## src/rtl/fifo_pkg.sv

```systemverilog
// Shared definitions for the async-FIFO read side: default widths,
// skid-buffer depth derivation and the data word type.
package fifo_pkg;

  localparam int FIFO_DW = 16;
  localparam int FIFO_AW = 4;

  typedef logic [FIFO_DW-1:0] word_t;

  // One slot per in-flight read plus one for the word being presented.
  function automatic int depth_of(input int rd_lat);
    return rd_lat + 1;
  endfunction

  // Pointer width. It never drops below 1 bit, even for a single-entry buffer.
  function automatic int ptr_w(input int depth);
    return (depth > 1) ? $clog2(depth) : 1;
  endfunction

endpackage

```

## src/rtl/fifo_skid_buf.sv

```systemverilog
// DEPTH-entry circular buffer with push/pop and an occupancy count.
// Pointers wrap by compare-and-clear, so DEPTH need not be a power of two.
// Callers must not push when full and must not pop when empty.
module fifo_skid_buf
  import fifo_pkg::*;
#(
  parameter int DW    = FIFO_DW,
  parameter int DEPTH = 2
) (
  input  logic                       clk,
  input  logic                       rst,
  input  logic                       i_push,
  input  logic [DW-1:0]              i_data,
  input  logic                       i_pop,
  output logic [DW-1:0]              o_data,
  output logic [$clog2(DEPTH+1)-1:0] o_occ
);

  localparam int PW = ptr_w(DEPTH);
  localparam int OW = $clog2(DEPTH+1);

  // Storage is sized to the pointer range so indexing is width-exact.
  // Entries at or above DEPTH are never addressed.
  logic [DW-1:0] r_mem [2**PW];
  logic [PW-1:0] r_wr_ptr, r_rd_ptr;
  logic [OW-1:0] r_occ;

  function automatic logic [PW-1:0] f_inc(input logic [PW-1:0] p);
    return (p == PW'(DEPTH-1)) ? '0 : p + PW'(1);
  endfunction

  // Data storage: written on push only, so it needs no reset.
  always_ff @(posedge clk) begin
    if (i_push) r_mem[r_wr_ptr] <= i_data;
  end

  // Pointers and occupancy. A push and a pop in the same cycle leave occ unchanged.
  always_ff @(posedge clk) begin
    if (rst) begin
      r_wr_ptr <= '0;
      r_rd_ptr <= '0;
      r_occ    <= '0;
    end else begin
      if (i_push) r_wr_ptr <= f_inc(r_wr_ptr);
      if (i_pop)  r_rd_ptr <= f_inc(r_rd_ptr);
      r_occ <= r_occ + OW'(i_push) - OW'(i_pop);
    end
  end

  assign o_data = r_mem[r_rd_ptr];
  assign o_occ  = r_occ;

endmodule

```

## src/rtl/fifo_stream_reader.sv

```systemverilog
// Read-side consumer for the async FIFO. It pops words while there is room,
// lands them RD_LAT cycles later in a skid buffer, and presents them downstream
// as a valid/ready stream.
// When FIFO_RD_STATS_EN is defined, the saturating counters pop_cnt and stall_cnt are added.
module fifo_stream_reader #(
  parameter int DW     = fifo_pkg::FIFO_DW,
  parameter int RD_LAT = 1,
  parameter int CW     = 16
) (
  input  logic          clk,
  input  logic          rst,
  input  logic          en,
  input  logic          rempty,
  output logic          rinc,
  input  logic [DW-1:0] rdata,
  output logic          m_valid,
  input  logic          m_ready,
  output logic [DW-1:0] m_data,
  output logic          idle
`ifdef FIFO_RD_STATS_EN
  ,
  output logic [CW-1:0] pop_cnt,
  output logic [CW-1:0] stall_cnt
`endif
);

  import fifo_pkg::*;

  localparam int DEPTH = depth_of(RD_LAT);
  localparam int OW    = $clog2(DEPTH+1);
  localparam int SW    = OW + 1;

  if (RD_LAT < 0 || RD_LAT > 3) begin : g_bad_lat
    $error("RD_LAT must be in 0..3");
  end
  if (CW < 1) begin : g_bad_cw
    $error("CW must be at least 1");
  end

  logic [OW-1:0] w_occ;
  logic [SW-1:0] w_infl_cnt;
  logic          w_cap;
  logic          w_pop;
  logic          w_room;

  assign m_valid = (w_occ != '0);
  assign w_pop   = m_valid & m_ready;
  // Count the slot freed by this cycle's pop. This lets a full buffer keep streaming.
  assign w_room  = (SW'(w_infl_cnt) + SW'(w_occ) - SW'(w_pop)) < SW'(DEPTH);
  assign rinc    = en & ~rempty & ~rst & w_room;
  assign idle    = (w_infl_cnt == '0) & (w_occ == '0);

  if (RD_LAT > 0) begin : g_infl
    logic [RD_LAT-1:0] r_infl_v;

    // rinc history. The oldest bit marks the cycle in which rdata is valid.
    always_ff @(posedge clk) begin
      if (rst) begin
        r_infl_v <= '0;
      end else begin
        r_infl_v[0] <= rinc;
        for (int i = 1; i < RD_LAT; i++) r_infl_v[i] <= r_infl_v[i-1];
      end
    end

    // Number of reads issued but not yet landed.
    always_comb begin
      w_infl_cnt = '0;
      for (int i = 0; i < RD_LAT; i++) w_infl_cnt = w_infl_cnt + SW'(r_infl_v[i]);
    end

    assign w_cap = r_infl_v[RD_LAT-1];
  end else begin : g_comb
    // Combinational read: the word lands in the same cycle as the pop.
    assign w_infl_cnt = '0;
    assign w_cap      = rinc;
  end

  fifo_skid_buf #(.DW(DW), .DEPTH(DEPTH)) u_skid (
    .clk    (clk),
    .rst    (rst),
    .i_push (w_cap),
    .i_data (rdata),
    .i_pop  (w_pop),
    .o_data (m_data),
    .o_occ  (w_occ)
  );

`ifdef FIFO_RD_STATS_EN
  // Saturating pop and downstream-stall counters.
  always_ff @(posedge clk) begin
    if (rst) begin
      pop_cnt   <= '0;
      stall_cnt <= '0;
    end else begin
      if (rinc && pop_cnt != '1) pop_cnt <= pop_cnt + CW'(1);
      if (m_valid && !m_ready && stall_cnt != '1) stall_cnt <= stall_cnt + CW'(1);
    end
  end
`endif

endmodule

```

## config.mk

```make
export PLATFORM = asap7
export DESIGN_NAME = fifo_stream_reader
export DESIGN_NICKNAME = d
export VERILOG_FILES = /design/src/rtl/fifo_pkg.sv /design/src/rtl/fifo_skid_buf.sv /design/src/rtl/fifo_stream_reader.sv
export SDC_FILE = /design/constraint.sdc
export NUM_CORES = 1
export LEC_CHECK = 0
export ABC_AREA = 1
export BUFFER_PORTS_ARGS = -buffer_cell BUFx4_ASAP7_75t_R
export CAP_MARGIN = 20
export CORE_ASPECT_RATIO = 2
export CORE_MARGIN = 1
export CORE_UTILIZATION = 49
export CORNER = TC
export DETAILED_ROUTE_END_ITERATION = 7
export HOLD_SLACK_MARGIN = 5.0
export PLACE_DENSITY = 0.76
export SETUP_SLACK_MARGIN = 15.0
export SYNTH_ARGS = -nofsm -noshare
export SYNTH_HDL_FRONTEND = slang
export SYNTH_SLANG_ARGS = --single-unit
export TNS_END_PERCENT = 100
```

## constraint.sdc

```tcl
# times in ps, capacitances in fF
create_clock -name clk -period 190 [get_ports clk]
set_input_delay 38 -clock clk [delete_from_list [all_inputs] [get_ports clk]]
set_output_delay 38 -clock clk [all_outputs]
set_load 2 [all_outputs]
```

Yosys cells after proc, flatten, opt, wreduce, memory -nomap -nowiden
Memories as Yosys holds them, arrays and structs flattened. A register that Yosys moved wholly into a read port is not among the register bits.
Cells that the tools add are included.

operators by class
  add/subtract/negate cells = 6
  order comparisons = 1
  multiplexer cells = 6
  bitwise gates (word level) = 7
  reductions and logical operators = 3

operator list
  cell                                                                  count
  1-bit 2-to-1 mux                                                      6
  1-bit bitwise AND                                                     5
  1-bit by 2-bit adder with 3-bit output                                1
  3-bit zero test                                                       1
  3-bit by 2-bit < comparator with 1-bit output, second input constant  1
  3-bit by 1-bit subtractor with 3-bit output                           1
  1-bit adder, second input constant                                    2
  2-bit by 1-bit adder with 2-bit output                                1
  2-bit zero test                                                       1
  1-bit inverter                                                        2
  2-bit nonzero test                                                    1
  2-bit by 1-bit subtractor with 2-bit output                           1

word-level totals
  register bits after elaboration = 5
  bits in writable memories = 32
  output and inout bits = 19
  memories kept = 1

memory list
  memory        depth  bits a word  rd ports  clocked after Yosys merged registers in  wr ports  RTL line             text
  u_skid.r_mem  2      16           1         1                                        1         fifo_skid_buf.sv:24  logic [DW-1:0] r_mem [2**PW];

Longest topological paths before layout
Gate-level depths: netlist of run 1.

  depth in word-level cells = 5
  gate-level depth with buffers = 5
  gate-level depth less buffers = 5

Cells and area by module
From an unflattened synthesis of run 1, not the netlist that was laid out.

unflattened totals
  cell total of the unflattened synthesis = 199
  area total of the unflattened synthesis = 25.398 um2

modules (own cells, without submodules)
  module              times used  cells an instance  area an instance (um2)  sequential area each (um2)
  fifo_skid_buf       1           184                23.459                  10.789
  fifo_stream_reader  1           15                 1.939                   0.292

Worst setup path before layout of run 1
Ideal clock, no wire load.

  path type = register to register
  from = register g_infl.r_infl_v
  to = memory u_skid.r_mem[0][12] (netlist name)
  setup time = 17.5 ps
  arrival time = 175.5 ps
  data required time = 172.5 ps
  path slack = -3.0 ps
  stages on the path, launching flop included = 6
  buffers on the path = 1
  clock period less this slack = 193.0 ps
  cell sequence = DFFHQNx1 INVx5 NAND2x2 BUFx4f NAND2x1 OA21x2

on the way
  cells in the longest elaborated chain, start to end = 2

RTL lines
  what                                    RTL line                  text
  start: declaration                      fifo_stream_reader.sv:54  logic [RD_LAT-1:0] r_infl_v;
  1-bit 2-to-1 mux                        fifo_skid_buf.sv:34       if (i_push) r_mem[r_wr_ptr] <= i_data;
  1-bit 2-to-1 mux (implied by the code)  fifo_skid_buf.sv:34
  end: declaration                        fifo_skid_buf.sv:24

No other way between the ends.

==> flow_summary.ini, run 1 <==
[status]
status = complete, but fails checks
failed_checks = setup timing

[floorplanning]
core_um2 = 50.17
io_pins = 40
start_util = 0.5036
chipHeight_um = 12.15
row_count = 37
dieWidth_um = 7.077
die_area_um2 = 86.01

[worst_setup_path]
cp-start-kind = flip-flop
criticalPathCategory = reg -> out
required_ps = 152
r2r-start = g_infl.r_infl_v$_SDFF_PP0_
cp_max_fo = 22
end_kind = output pin
r2r_slack_ps = -28
cp_data_arrival_time_ps = 217

[synthesis]
synth_adder_area_share = 0
synthDistinctLibCells = 21
yosys.area.top_type_share = 0.4385
syn_inst = 193
synth_comb_area_leader = simple AND/OR/NAND/NOR gates
syn_avg_cell_area_um2 = 0.1309
seq_area_frac_synth = 0.4385
synth-xor-area-share = 0
ys_ff_latch = 38
synth_nets = 214
synth_compound_area_frac = 0.2193
ys_warn_count = 1
yosys.area_share.simple = 0.2452
synthTopCellsByArea = DFFHQNx1 44%, OA21x2 14%, NAND2x1 13%, AND3x1 6.2%, INVx1 3.6%
synth_area_um2 = 25.27
post-synth-top-area-cell = DFFHQNx1

[placed_design]
io_buffer_count = 39
place_area_um2 = 31.76
post-dp-hpwl_um = 324.3
globalplace.congestion = 0.5128

[clock_network]
cts_root_buffer = BUFx2
cts_buffers = 5
clk_latency_ps = 53
cts_sinks = 38
cts.htree.levels = 2
tritoncts = done
clock_path_buffers = 2
clkTransAtPathRegs_ps = 33

[pwr]
power_leakage_nw = 36.34
power_density_mw_per_mm2 = 18410
total_power_mw = 0.6712
peakVddDrop_mv = 10.12

[layout]
nFillCells = 250
area_delta_synth_final_pct = 44.32
final_nets = 284
final_area_um2 = 36.46
diodes = 0
drive_gt1_frac = 0.5530

[worst_hold_path]
hold_start = rdata[6]
min_path_type = in -> reg

[routing]
drc = 0
wl_per_cell_um = 1.379
drtIter0Drc = 48
vias = 1766
first_pass_iters = 2
vias_per_cell = 5.225
ant_nets = 0
drt-total-wl_um = 466

[timing]
fin_skew_ps = 4.700
hold_slack_ps = 10.43
slew_headroom = 0.8238
maxSlewViolCount = 0
hold_viol_final = 0
setup_viol = 55
fin_ws_ps = -65.08
layout_min_cycle_time_ps = 255.1
rsz0062_at_grt = true
worstMarginPinSlew_ps = 56.39
fin_crit_sh = 1.343
fmaxAchievable_mhz = 3920

[global_routing]
grt_pass1_wl_um = 774
grt_max_degree = 23
grt_util_all_layers = 0.07118
grt_pass1_vias = 1780
grt_overflow_total = 0

[run]
drv_cap = 0
==> timing repair <==
| action | CTS | global route |
|---|---|---|
| gates resized for setup | 21 | 34 |
| hold buffers | 1 | 5 |
| pin swaps | 13 | 18 |
| cloned | 4 | 0 |
| setup endpoints to repair | 56 | 56 |
| endpoints found under the hold margin | 1 | 5 |
| setup buffers | 10 | 6 |
==> cell families (layout without fill, tap and decap cells) <==
group / Yosys count / after routing
AO/OA/AOI/OAI: 55 / 55
buffers and inverters: 34 / 103
flip-flops: 38 / 38
AND/OR/NAND/NOR: 66 / 68
==> critical path, cell delays in order (launching register included) <==
cell      delay [ps]
DFFHQNx1          62
BUFx6f            32
NAND2x1           17
OA21x2            23
BUFx4             24
==> final timing paths <==
check / cells past startpoint / endpoint
hold / removal: 2 / u_skid.r_mem[0][6]$_DFFE_PP_
setup / recovery: 4 / m_data[9]
hold reg to reg: 2 / u_skid.r_mem[1][15]$_DFFE_PP_
setup reg to reg: 7 / u_skid.r_mem[0][9]$_DFFE_PP_
==> per-stage QoR <==
step / util / setup slack [ps] / setup TNS [ps] / instances
2_1_floorplan: - / 1.625 / 0 / 193
3_3_place_gp: 0.6330 / -6.650 / -41.89 / 311
3_5_place_dp: 0.6330 / -9.885 / -98.67 / 311
4_1_cts: 0.6960 / -65.43 / -1665 / 333
5_1_grt: 0.7268 / -76.57 / -2166 / 338
6_report: 0.7268 / -65.08 / -1763 / 338
==> layout make-up <==
class	instances	area, um2	share of cell area
clock buffer	8	0.6269	0.01719
tap	74	2.158	0.05918
sequential	38	11.10	0.3043
multi-input combinational	123	13.09	0.3591
inverter	23	1.094	0.02999
timing repair buffer	72	8.398	0.2303
==> synth_stat cells (all sizes together) <==
cell type and count:
AND3 18, AO21 16, AOI21 4, BUF 11
DFFHQN 38, INV 23, NAND2 40, NAND3 2
NOR2 2, NOR3 2, OA21 35, OR3 1
OR4 1
==> per-layer routing <==
| metal | global-route usage | wire length (um) | vias up |
|---|---|---|---|
| M5 | 0.03810 | 25 | 0 |
| M3 | 0.1490 | 254 | 62 |
| M2 | 0.1288 | 158 | 912 |
| M6 | 0 | 0 | 0 |
| M4 | 0.03113 | 27 | 26 |
| M7 | 0 | 0 | - |
| M1 | - | - | 766 |
==> sequential cells by signal (all words and copies together) (netlist names), named ones only <==
name,count
u_skid.r_rd_ptr,1
u_skid.r_wr_ptr,1
g_infl.r_infl_v,1
u_skid.o_occ,2
u_skid.r_mem,32
==> cells in the final DEF, fill, tap and decap left out, drive strengths merged <==
master	n
AND3	18
AO21	16
AOI21	4
BUF	80
DFFHQN	38
INV	23
NAND2	42
NAND3	2
NOR2	2
NOR3	2
OA21	35
OR3	1
OR4	1
==> report_power, final <==
part	internal (mW)	switching, mW
Sequential	0.302	0.0294
Combinational	0.139	0.0805
Clock	0.0465	0.0738
Total	0.487	0.184
No activity file was read; power rests on OpenSTA's default activity.
==> inputs of run 2 (changes only) <==
--- a/config.mk
+++ b/config.mk
@@ -15,6 +15,7 @@
 export DETAILED_ROUTE_END_ITERATION = 7
 export HOLD_SLACK_MARGIN = 5.0
 export PLACE_DENSITY = 0.76
+export RECOVER_POWER = 100
 export SETUP_SLACK_MARGIN = 15.0
 export SYNTH_ARGS = -nofsm -noshare
 export SYNTH_HDL_FRONTEND = slang
==> run 2 against run 1 <==
  * The flow still finishes with violations (setup timing)
  * Critical path depth unchanged
  * Clock skew unchanged
  * Register-to-register slack about the same
  * Cell count unchanged
  * Non-clock buffer count unchanged
  * Total power about the same
  * Design area about the same
  * Sequential power about the same
  * Sequential share of layout area about the same
  * Clock power about the same
==> flow_summary.ini, run 2 (synthesized netlist as in run 1, its figures left out) <==
[worst_hold_path]
hold_start = rdata[6]
holdPathStages = 2
min_path_type = in -> reg

[floorplanning]
chipHeight_um = 12.15
start_util = 0.5036
row_count = 37
io_pins = 40
core_um2 = 50.17
die_area_um2 = 86.01
dieWidth_um = 7.077

[worst_setup_path]
criticalPathCategory = reg -> out
cp_max_fo = 22
cp-start-kind = flip-flop
end_kind = output pin
r2r-start = g_infl.r_infl_v$_SDFF_PP0_
worstRegToRegCells = 7
required_ps = 152
cp_data_arrival_time_ps = 217

[layout]
largest_reg_flops = 32
diodes = 0
drive_gt1_frac = 0.5530
final_area_um2 = 36.45
fin_cells = 338
final_util = 0.7265
layout_commonest_cell = DFFHQNx1
final_nets = 284
nFillCells = 251
area_delta_synth_final_pct = 44.26
layout_common_cells = 37 x DFFHQNx1, 35 x OA21x2, 31 x BUFx4, 22 x NAND2x1, 21 x INVx1
top_register = u_skid.r_mem

[routing]
top_layer = M5
ant_nets = 0
vias = 1766
wl_m2_um = 158
vias_per_cell = 5.225
drt-total-wl_um = 466
drtIter0Drc = 48
dr_wl_m3_um = 254
dr_wl_m4_um = 27
drc = 0
first_pass_iters = 2
wl_per_cell_um = 1.379

[clock_network]
cts_root_buffer = BUFx2
clk_latency_ps = 53
tritoncts = done
cts.htree.levels = 2
clkTransAtPathRegs_ps = 33
cts_sinks = 38
cts_buffers = 5
clock_path_buffers = 2

[global_routing]
grt_overflow_total = 0
grt_pass1_vias = 1780
grt_pass1_wl_um = 774
grt_max_degree = 23
grt_util_all_layers = 0.07118

[timing]
fin_ws_ps = -65.08
fin_crit_sh = 1.343
layout_min_cycle_time_ps = 255.1
fmaxAchievable_mhz = 3920
rsz0062_at_grt = true
fin_skew_ps = 4.700
slew_headroom = 0.8238
maxSlewViolCount = 0
worstMarginPinSlew_ps = 56.39
hold_viol_final = 0
setup_viol = 55
hold_slack_ps = 10.43

[pwr]
peakVddDrop_mv = 10.12
power_leakage_nw = 36.27
power_density_mw_per_mm2 = 18410

[status]
failed_checks = setup timing
status = complete, but fails checks

[placed_design]
place_area_um2 = 31.76
globalplace.congestion = 0.5128
placed_cells = 311
io_buffer_count = 39
post-dp-hpwl_um = 324.3

[run]
drv_cap = 0
[run 2: report_power, final]
part | total (mW) | internal (mW) | switching (mW)
logic | 0.220 | 0.139 | 0.0805
registers | 0.331 | 0.302 | 0.0294
clock network | 0.120 | 0.0465 | 0.0738
total | 0.671 | 0.487 | 0.184
[run 2: layer usage]
metal,vias to the layer above,global-route usage
M7,-,0
M6,0,0
M5,0,0.03810
M4,26,0.03113
M3,62,0.1490
M2,912,0.1288
M1,766,-
[run 2: final cells by class]
class                      count  area (um2)  area share
multi-input combinational    123       13.09      0.3592
timing repair buffer          72       8.384      0.2300
clock buffer                   8      0.6269     0.01720
inverter                      23       1.094     0.03000
tap                           74       2.158     0.05920
sequential                    38       11.10      0.3044
[run 2: final timing paths]
check | slack, ps | endpoint
hold reg to reg | 64 | u_skid.r_mem[1][15]$_DFFE_PP_
hold / removal | 10 | u_skid.r_mem[0][6]$_DFFE_PP_
setup / recovery | -65 | m_data[9]
setup reg to reg | -28 | u_skid.r_mem[0][9]$_DFFE_PP_
[run 2: timing repair]
action	CTS	global route
cloned	4	0
resized for setup	21	34
hold endpoints to repair	1	5
setup buffers	10	6
pin swaps	13	18
setup endpoints to repair	56	56
hold buffers	1	5
[run 2: critical path: stages, from the launching register on]
cell      delay [ps]
DFFHQNx1          62
BUFx6f            32
NAND2x1           17
OA21x2            23
BUFx4             24
[run 2: stage by stage]
stage / power [mW] / setup TNS, ps / worst slack, ps
after floorplan: 0.4689 / 0 / 1.625
after global placement: 0.5277 / -41.89 / -6.650
after detailed placement: 0.5295 / -98.67 / -9.885
after CTS: 0.6551 / -1665 / -65.43
after global routing: 0.6941 / -2165 / -76.57
final: 0.6711 / -1760 / -65.08
==> inputs of run 3 (changes only) <==
--- a/config.mk
+++ b/config.mk
@@ -8,13 +8,15 @@
 export ABC_AREA = 1
 export BUFFER_PORTS_ARGS = -buffer_cell BUFx4_ASAP7_75t_R
 export CAP_MARGIN = 20
+export CELL_PAD_IN_SITES_DETAIL_PLACEMENT = 1
+export CELL_PAD_IN_SITES_GLOBAL_PLACEMENT = 1
 export CORE_ASPECT_RATIO = 2
 export CORE_MARGIN = 1
-export CORE_UTILIZATION = 49
+export CORE_UTILIZATION = 39
 export CORNER = TC
 export DETAILED_ROUTE_END_ITERATION = 7
 export HOLD_SLACK_MARGIN = 5.0
-export PLACE_DENSITY = 0.76
+export PLACE_DENSITY_LB_ADDON = 0.1
 export RECOVER_POWER = 100
 export SETUP_SLACK_MARGIN = 15.0
 export SYNTH_ARGS = -nofsm -noshare
==> run 3 against run 2 <==
  * The flow still finishes with violations (setup timing)
  * Worst setup slack lost 3.5 ps
  * Clock power grew 9%
  * Global-route usage shrank 0.41 points
  * Cell count shrank 0.59%
  * Clock skew shrank 1.5 ps
  * Combinational power shrank 5%
  * Largest cell class unchanged
  * Highest routed layer unchanged
==> flow_summary.ini, run 3 (synthesized netlist as in run 1, its figures left out) <==
[global_routing]
grt_pass1_vias = 1913
grt_util_all_layers = 0.06710
grt_max_degree = 21
grt_pass1_wl_um = 870
grt_overflow_total = 0

[floorplanning]
io_pins = 40
dieWidth_um = 7.691
row_count = 41
chipHeight_um = 13.38
core_um2 = 62.17
die_area_um2 = 102.9
start_util = 0.4064

[layout]
seq_area_um2 = 11.10
final_nets = 275
multi_input_area_um2 = 11.98
nFillCells = 447
final_area_um2 = 34.29
area_delta_synth_final_pct = 35.72
layout_commonest_cell = DFFHQNx1
layout_common_cells = 37 x DFFHQNx1, 36 x NAND2x1, 35 x OA21x2, 34 x BUFx4, 20 x INVx1
drive_gt1_frac = 0.4843
fin_cells = 336
largest_reg_flops = 32
top_register = u_skid.r_mem
diodes = 0

[timing]
worstMarginPinSlew_ps = 53.71
fmaxAchievable_mhz = 3867
hold_slack_ps = 12.38
fin_crit_sh = 1.361
slew_headroom = 0.8322
fin_skew_ps = 3.155
setup_viol = 37
layout_min_cycle_time_ps = 258.6
fin_ws_ps = -68.61
hold_viol_final = 0
maxSlewViolCount = 0
rsz0062_at_grt = true

[clock_network]
clk_latency_ps = 55
cts_buffers = 5
cts_sinks = 38
clkTransAtPathRegs_ps = 22
tritoncts = done
cts.htree.levels = 2
clock_path_buffers = 2
cts_root_buffer = BUFx4

[placed_design]
pre_cts_ws_ps = -8.805
globalplace.congestion = 0.5083
io_buffer_count = 39
post-dp-hpwl_um = 412.6
place_area_um2 = 32.16
placed_cells = 321

[worst_setup_path]
end_kind = output pin
cp_data_arrival_time_ps = 221
cp_max_fo = 20
worstRegToRegCells = 5
required_ps = 152
reg2reg_to = u_skid.r_mem[0][5]$_DFFE_PP_
cp-start-kind = flip-flop
r2r-start = g_infl.r_infl_v$_SDFF_PP0_
criticalPathCategory = reg -> out
r2r_slack_ps = -8

[routing]
drc = 0
wl_m2_um = 180
drt-total-wl_um = 525
first_pass_iters = 3
dr_wl_m4_um = 25
wl_per_cell_um = 1.563
vias_per_cell = 5.101
vias = 1714
dr_wl_m3_um = 292
drtIter0Drc = 18
ant_nets = 0

[worst_hold_path]
min_to = u_skid.r_mem[0][10]$_DFFE_PP_
min_path_type = in -> reg
hold_start = rdata[10]
holdPathStages = 2

[pwr]
peakVddDrop_mv = 9.870
power_density_mw_per_mm2 = 19430
power_leakage_nw = 32.75

[status]
status = complete, but fails checks
failed_checks = setup timing

[run]
drv_cap = 0
-- run 3: cell types whose count changed in the layout (fill, tap and decap cells not counted), sizes merged --
cell,delta
BUF,-8
NAND2,-2
-- run 3: routing by layer --
layer  vias to the layer above  share of wire  global-route usage
M2                         887           0.34              0.1166
M5                           0          0.053             0.03273
M7                           -              0                   0
M4                          25          0.048             0.02347
M3                          58           0.56              0.1504
M1                         744              -                   -
M6                           0              0                   0
-- run 3: through the flow --
step | setup TNS (ps) | total power [mW] | utilization
detailed placement | -103.5 | 0.5337 | 0.5174
finish | -1278 | 0.6663 | 0.5516
floorplan | 0 | 0.4689 | -
CTS | -1184 | 0.6720 | 0.5497
global route | -1599 | 0.6889 | 0.5516
global placement | -19.05 | 0.5287 | 0.5174
-- run 3: layout make-up --
cell class,count,area share
clock buffer,7,0.01913
inverter,23,0.03104
multi-input combinational,121,0.3495
sequential,38,0.3236
tap,82,0.06973
timing repair buffer,65,0.2071
-- run 3: what timing repair did --
item                                    CTS  global route
cloned                                    0             0
endpoints found under the hold margin     1             0
hold buffers                              1             0
endpoints found under the setup margin   56            53
setup buffers                             8             2
pin swaps                                12             9
resized for setup                        25             4
-- run 3: worst max-delay path, stage by stage (launching register included) --
cell and delay [ps]:
DFFHQNx1 63, BUFx6f 32, NAND2x1 17, OA21x2 23, BUFx4 24
-- run 3: worst max-delay path by stage --
stage	startpoint	to	slack, ps
2_1_floorplan	g_infl.r_infl_v$_SDFF_PP0_	u_skid.r_mem[0][10]$_DFFE_PP_	2
3_3_place_gp	u_skid.o_occ[0]$_SDFF_PP0_	rinc	-3
3_5_place_dp	u_skid.o_occ[0]$_SDFF_PP0_	rinc	-9
4_1_cts	flip-flop	m_data[13]	-69
5_1_grt	flip-flop	m_data[13]	-78
6_report	flip-flop	m_data[13]	-69
-- run 3: power breakdown --
group	leakage (nW)	switching, mW	internal, mW
Clock	0.733	0.0727	0.0581
Sequential	8.66	0.0250	0.303
Combinational	23.4	0.0786	0.129
